<file path="src/rtl/mem_access_unit.sv">
// MEM-stage data-memory access unit: one req/ack bus access per load/store,
// with RV32I byte-lane alignment, load extension, misalignment and timeout errors.
module mem_access_unit #(
    parameter int unsigned TIMEOUT_CYCLES = 255
) (
    input  logic        clk,
    input  logic        rst,
    input  logic        valid_in,
    input  logic        mem_read_in,
    input  logic        mem_write_in,
    input  logic [2:0]  funct3_in,
    input  logic [31:0] addr_in,
    input  logic [31:0] wdata_in,
    output logic        mem_req,
    output logic        mem_we,
    output logic [31:0] mem_addr,
    output logic [31:0] mem_wdata,
    output logic [3:0]  mem_wmask,
    input  logic        mem_ack,
    input  logic [31:0] mem_rdata,
    output logic        stall_out,
    output logic        done_out,
    output logic [31:0] rdata_out,
    output logic        err_out
);

    typedef enum logic [1:0] {
        S_IDLE,
        S_WAIT,
        S_DONE
    } state_t;

    localparam logic [7:0] LP_LAST = 8'(TIMEOUT_CYCLES - 1);

    state_t      r_state;
    state_t      w_next;
    logic [7:0]  r_cnt;
    logic        r_req;
    logic        r_we;
    logic [31:0] r_addr;
    logic [31:0] r_wdata;
    logic [3:0]  r_wmask;
    logic        r_is_load;
    logic [2:0]  r_f3;
    logic [1:0]  r_lane;
    logic        r_err;
    logic [31:0] r_rdata;

    logic        w_start;
    logic        w_illegal;
    logic        w_launch;
    logic        w_fin;
    logic        w_fail;
    logic [31:0] w_rdata_nxt;
    logic [31:0] w_st_wdata;
    logic [3:0]  w_st_wmask;
    logic [31:0] w_ld_data;
    logic [7:0]  w_byte;
    logic [15:0] w_half;

    assign w_start = valid_in & (mem_read_in | mem_write_in);

    always_comb begin
        w_illegal = 1'b0;
        if (mem_read_in & mem_write_in)
            w_illegal = 1'b1;
        if (funct3_in == 3'b011 || funct3_in == 3'b110 || funct3_in == 3'b111)
            w_illegal = 1'b1;
        if (mem_write_in & funct3_in[2])
            w_illegal = 1'b1;
        if (funct3_in[1:0] == 2'b01 && addr_in[0])
            w_illegal = 1'b1;
        if (funct3_in[1:0] == 2'b10 && addr_in[1:0] != 2'b00)
            w_illegal = 1'b1;
    end

    // Store lane replication; loads present an idle write side.
    always_comb begin
        w_st_wdata = 32'h0;
        w_st_wmask = 4'h0;
        if (mem_write_in) begin
            unique case (funct3_in[1:0])
                2'b00: begin
                    w_st_wdata = {4{wdata_in[7:0]}};
                    w_st_wmask = 4'b0001 << addr_in[1:0];
                end
                2'b01: begin
                    w_st_wdata = {2{wdata_in[15:0]}};
                    w_st_wmask = addr_in[1] ? 4'b1100 : 4'b0011;
                end
                default: begin
                    w_st_wdata = wdata_in;
                    w_st_wmask = 4'b1111;
                end
            endcase
        end
    end

    always_comb begin
        w_byte = mem_rdata[7:0];
        unique case (r_lane)
            2'd0: w_byte = mem_rdata[7:0];
            2'd1: w_byte = mem_rdata[15:8];
            2'd2: w_byte = mem_rdata[23:16];
            default: w_byte = mem_rdata[31:24];
        endcase
        w_half = r_lane[1] ? mem_rdata[31:16] : mem_rdata[15:0];
        unique case (r_f3)
            3'b000: w_ld_data = {{24{w_byte[7]}}, w_byte};
            3'b100: w_ld_data = {24'h0, w_byte};
            3'b001: w_ld_data = {{16{w_half[15]}}, w_half};
            3'b101: w_ld_data = {16'h0, w_half};
            default: w_ld_data = mem_rdata;
        endcase
    end

    always_ff @(posedge clk) begin
        if (rst)
            r_state <= S_IDLE;
        else
            r_state <= w_next;
    end

    always_comb begin
        w_next      = r_state;
        w_launch    = 1'b0;
        w_fin       = 1'b0;
        w_fail      = 1'b0;
        w_rdata_nxt = 32'h0;
        unique case (r_state)
            S_IDLE: begin
                if (w_start) begin
                    if (w_illegal) begin
                        w_next = S_DONE;
                        w_fail = 1'b1;
                    end else begin
                        w_next   = S_WAIT;
                        w_launch = 1'b1;
                    end
                end
            end
            S_WAIT: begin
                // An ack on the last allowed cycle still wins over the timeout.
                if (mem_ack) begin
                    w_next = S_DONE;
                    w_fin  = 1'b1;
                    if (r_is_load)
                        w_rdata_nxt = w_ld_data;
                end else if (r_cnt == LP_LAST) begin
                    w_next = S_DONE;
                    w_fin  = 1'b1;
                    w_fail = 1'b1;
                end
            end
            S_DONE: w_next = S_IDLE;
            default: w_next = S_IDLE;
        endcase
    end

    always_ff @(posedge clk) begin
        if (rst) begin
            r_cnt     <= 8'h0;
            r_req     <= 1'b0;
            r_we      <= 1'b0;
            r_addr    <= 32'h0;
            r_wdata   <= 32'h0;
            r_wmask   <= 4'h0;
            r_is_load <= 1'b0;
            r_f3      <= 3'h0;
            r_lane    <= 2'h0;
            r_err     <= 1'b0;
            r_rdata   <= 32'h0;
        end else begin
            r_err   <= w_fail;
            r_rdata <= w_rdata_nxt;
            if (w_launch) begin
                r_cnt     <= 8'h0;
                r_req     <= 1'b1;
                r_we      <= mem_write_in;
                r_addr    <= {addr_in[31:2], 2'b00};
                r_wdata   <= w_st_wdata;
                r_wmask   <= w_st_wmask;
                r_is_load <= mem_read_in;
                r_f3      <= funct3_in;
                r_lane    <= addr_in[1:0];
            end else if (w_fin) begin
                r_req   <= 1'b0;
                r_we    <= 1'b0;
                r_addr  <= 32'h0;
                r_wdata <= 32'h0;
                r_wmask <= 4'h0;
            end else if (r_state == S_WAIT) begin
                r_cnt <= r_cnt + 8'd1;
            end
        end
    end

    assign mem_req   = r_req;
    assign mem_we    = r_we;
    assign mem_addr  = r_addr;
    assign mem_wdata = r_wdata;
    assign mem_wmask = r_wmask;
    assign stall_out = ((r_state == S_IDLE) & w_start) | (r_state == S_WAIT);
    assign done_out  = (r_state == S_DONE);
    assign err_out   = r_err;
    assign rdata_out = r_rdata;

endmodule

</file>
<file path="config.mk">
export PLATFORM = asap7
export DESIGN_NAME = mem_access_unit
export DESIGN_NICKNAME = d
export VERILOG_FILES = /design/src/rtl/mem_access_unit.sv
export SDC_FILE = /design/constraint.sdc
export NUM_CORES = 1
export LEC_CHECK = 0
export BUFFER_PORTS_ARGS = -buffer_cell BUFx2_ASAP7_75t_R
export CELL_PAD_IN_SITES_DETAIL_PLACEMENT = 1
export CELL_PAD_IN_SITES_GLOBAL_PLACEMENT = 2
export CORE_MARGIN = 1
export CORE_UTILIZATION = 35
export CORNER = TC
export DETAILED_ROUTE_END_ITERATION = 16
export HOLD_SLACK_MARGIN = 3.0
export PLACE_DENSITY = 0.93
export SKIP_CTS_REPAIR_TIMING = 1
export SLEW_MARGIN = 20
export SYNTH_ARGS = -nofsm -noshare
export SYNTH_HDL_FRONTEND = slang
export SYNTH_SLANG_ARGS = --single-unit
</file>
<file path="constraint.sdc">
# times in ps, capacitances in fF
create_clock -name clk -period 780 [get_ports clk]
set_input_delay 117 -clock clk [delete_from_list [all_inputs] [get_ports clk]]
set_output_delay 117 -clock clk [all_outputs]
set_load 1 [all_outputs]
</file>
==> reports/results.tsv <==
metric	value	unit
status	finished, final reports clean	
top cells by count, synth	INVx1 (123), DFFHQNx1 (117), AND2x2 (69)	
Worst-path clk slew	14	ps
boundary pin count	210	
clk_skew	4.45	ps
Synth Instances	723	
Worst path most repeated cell	OA21x2	
placer's final routability congestion estimate	0.540	
hold_sp	addr_in[5]	
RSZ-0062 raised after global routing	false	
final hold slack	57.3	ps
fin nets	1003	
maximum VDD drop	1.35	mV
minimum clock period	428	ps
P_int	0.000353	W
synthesized area	87.1	sq um
die height	17.8	um
crit-path cells	BUFx3, INVx1, AND5x1, OA21x2, OA21x2	
CTS Sinks	117	
sw power	0.000112	W
Pins Over Slew Limit	0	
die area	316	sq um
Setup CP Type	in2reg	
Async SR Flop Fraction	0	
Worst Max-Slew Pin Slew	234	ps
vias in the first global route	6663	
Synth cell types	34	
# port buffers	207	
count leader, synth	INVx1	
Rel. slew slack	0.268	
Worst Path Arrival	493	ps
grt ovf	0	
site row count	58	
final setup TNS	0	ps
layout cell share with drive strength beyond 1	0.412	
per-cell routed wire length	2.10	um
overall power	0.000465	W
R2R Path End	mem_wdata[14]$_SDFFE_PP0P_	
register share of total power	0.400	
number of vias per cell	6.68	
post-synthesis sequential area ratio	0.392	
f_max	2340	MHz
floorplan core area	246	sq um
Setup violations, final	0	
GRT Overall Usage	0.0825	
part of the power in the clock network	0.478	
Clock Latency Late Sink	82	ps
Avg Inst Size Synth	0.120	sq um
Filler Cell Count	1654	
Pwr Density	4360	nW/um^2
worst-case reg-to-reg path depth	5	
total number of vias	6858	
DR iter-0 viols	120	
Final Cycle Share	0.548	
most common flop cell mapped by yosys	DFFHQNx1	
Reg2Reg Launch Point	r_cnt[2]$_SDFFE_PP0P_	
slowest stage cell, crit path	AND5x1	
switching share of total power	0.241	
#FFs+latches synth	117	
top post-synthesis cells by area	DFFHQNx1 (39%), AND2x2 (6.9%), AOI21x1 (6.4%)	
Hold Path Sink	mem_addr[5]$_SDFFE_PP0P_	
first-pass GRT wire length	3360	um
post-DP HPWL	1620	um
routed wire length	2160	um
CP Max Fanout	39	
largest net degree at the start of global routing	79	
worst hold stages	3	
drt pass-1 iters	4	
Die X	17.8	um
Num CTS Buffers	17	
reg-to-reg slack, setup	410	ps
Worst setup SP type	input pin	
HP Class	in2reg	
leak pwr	102	nW
Synth-to-Final Area Change	22.5	%
CTS tree	built	
final hold viol count	0	
# DRC	0	
Final ANT Viol Nets	0	
Clock Path Buffers	2	
synth warn	1	
WP data required	845	ps
combinational share of power	0.122	
Starting Density	0.354	
CTS root buffer	BUFx4	
Yosys top cell by area	DFFHQNx1	
Antenna Cells	0	
MaxCap Viol Count	0	
CP max stage delay	141	ps
crit end category	register	
top-area cell type share of the netlist area	0.392	
number of H-tree levels	4	
## sequential cells by signal (all words and copies together), names as in the netlist
register	count
r_f3	3
mem_req	1
r_is_load	1
r_lane	2
mem_addr	30
mem_wdata	32
r_cnt	8
err_out	1
mem_wmask	4
r_state	2
rdata_out	32
mem_we	1
## through the flow
stage,worst slack [ps],area (sq um),utilization,cells
4_1_cts,356,107,0.434,1027
3_5_place_dp,270,101,0.410,995
2_1_floorplan,426,87.1,-,724
3_3_place_gp,273,101,0.410,995
5_1_grt,338,107,0.434,1027
6_report,352,107,0.434,1027
## placed cells by master, fill, tap and decap left out, drive strengths merged
| master | Yosys | layout |
|---|---|---|
| DFFHQN | 117 | 117 |
| AOI211 | 1 | 1 |
| OAI22 | 1 | 1 |
| AND5 | 2 | 2 |
| XOR2 | 1 | 1 |
| AO22 | 14 | 14 |
| OR2 | 3 | 3 |
| XNOR2 | 1 | 1 |
| AND3 | 12 | 12 |
| TIELO | 1 | 2 |
| AO32 | 22 | 22 |
| NOR2 | 27 | 27 |
| AO222 | 5 | 5 |
| AO221 | 1 | 1 |
| OAI21 | 2 | 2 |
| BUF | 53 | 233 |
| INV | 123 | 130 |
| OR4 | 9 | 9 |
| OR5 | 2 | 2 |
| AND4 | 1 | 1 |
| OA211 | 14 | 14 |
| AO21 | 46 | 46 |
| AND2 | 70 | 70 |
| AOI221 | 1 | 1 |
| OA21 | 35 | 35 |
| NAND2 | 47 | 47 |
| AOI21 | 48 | 48 |
| OR3 | 64 | 64 |
## worst max path at each step
stage                                     end  slack (ps)    startpoint
floorplan           mem_addr[10]$_SDFFE_PP0P_         426  funct3_in[1]
global placement     rdata_out[15]$_SDFF_PP0_         273           rst
CTS                  rdata_out[15]$_SDFF_PP0_         356           rst
finish               rdata_out[15]$_SDFF_PP0_         352           rst
detailed placement   rdata_out[15]$_SDFF_PP0_         270           rst
global route         rdata_out[15]$_SDFF_PP0_         338           rst
## power groups by stage
| stage | combinational [W] | sequential [W] | clock (W) |
|---|---|---|---|
| 2_1_floorplan | 0.0000420 | 0.000191 | 0 |
| 3_3_place_gp | 0.0000567 | 0.000192 | 0 |
| 3_5_place_dp | 0.0000570 | 0.000192 | 0 |
| 4_1_cts | 0.0000571 | 0.000186 | 0.000225 |
| 5_1_grt | 0.0000598 | 0.000186 | 0.000230 |
| 6_report | 0.0000567 | 0.000186 | 0.000222 |
## metal layers
| metal | GRT usage | routed length, um |
|---|---|---|
| M7 | 0 | 0 |
| M4 | 0.0372 | 216 |
| M2 | 0.192 | 906 |
| M6 | 0 | 0 |
| M5 | 0.0308 | 100 |
| M3 | 0.148 | 934 |
## critical path: cells and delay by family
| family | cells | cell delay (ps) |
|---|---|---|
| buffers and inverters | 2 | 148 |
| and+or+nand+nor | 1 | 141 |
| AOI/OAI and AO/OA | 2 | 68 |
## final cells by class
class,instances,area (sq um),area share
clock buffer,25,5.21,0.0488
clock inverter,7,0.598,0.00560
inverter,123,5.38,0.0504
multi-input combinational,429,42.7,0.401
sequential,117,34.1,0.320
tap,116,3.38,0.0317
tie,2,0.0875,0.000820
timing repair buffer,208,15.2,0.142
## logic make-up after synthesis
kind of cell / Yosys count / share of synthesized area
and+or+nand+nor: 237 / 0.246
AOI/OAI and AO/OA: 190 / 0.241
other: 1 / 0.000502
xor gates and xnor gates: 2 / 0.00368
buffers and inverters: 176 / 0.117
DFF: 117 / 0.392
(Power assumes the default switching activity.)
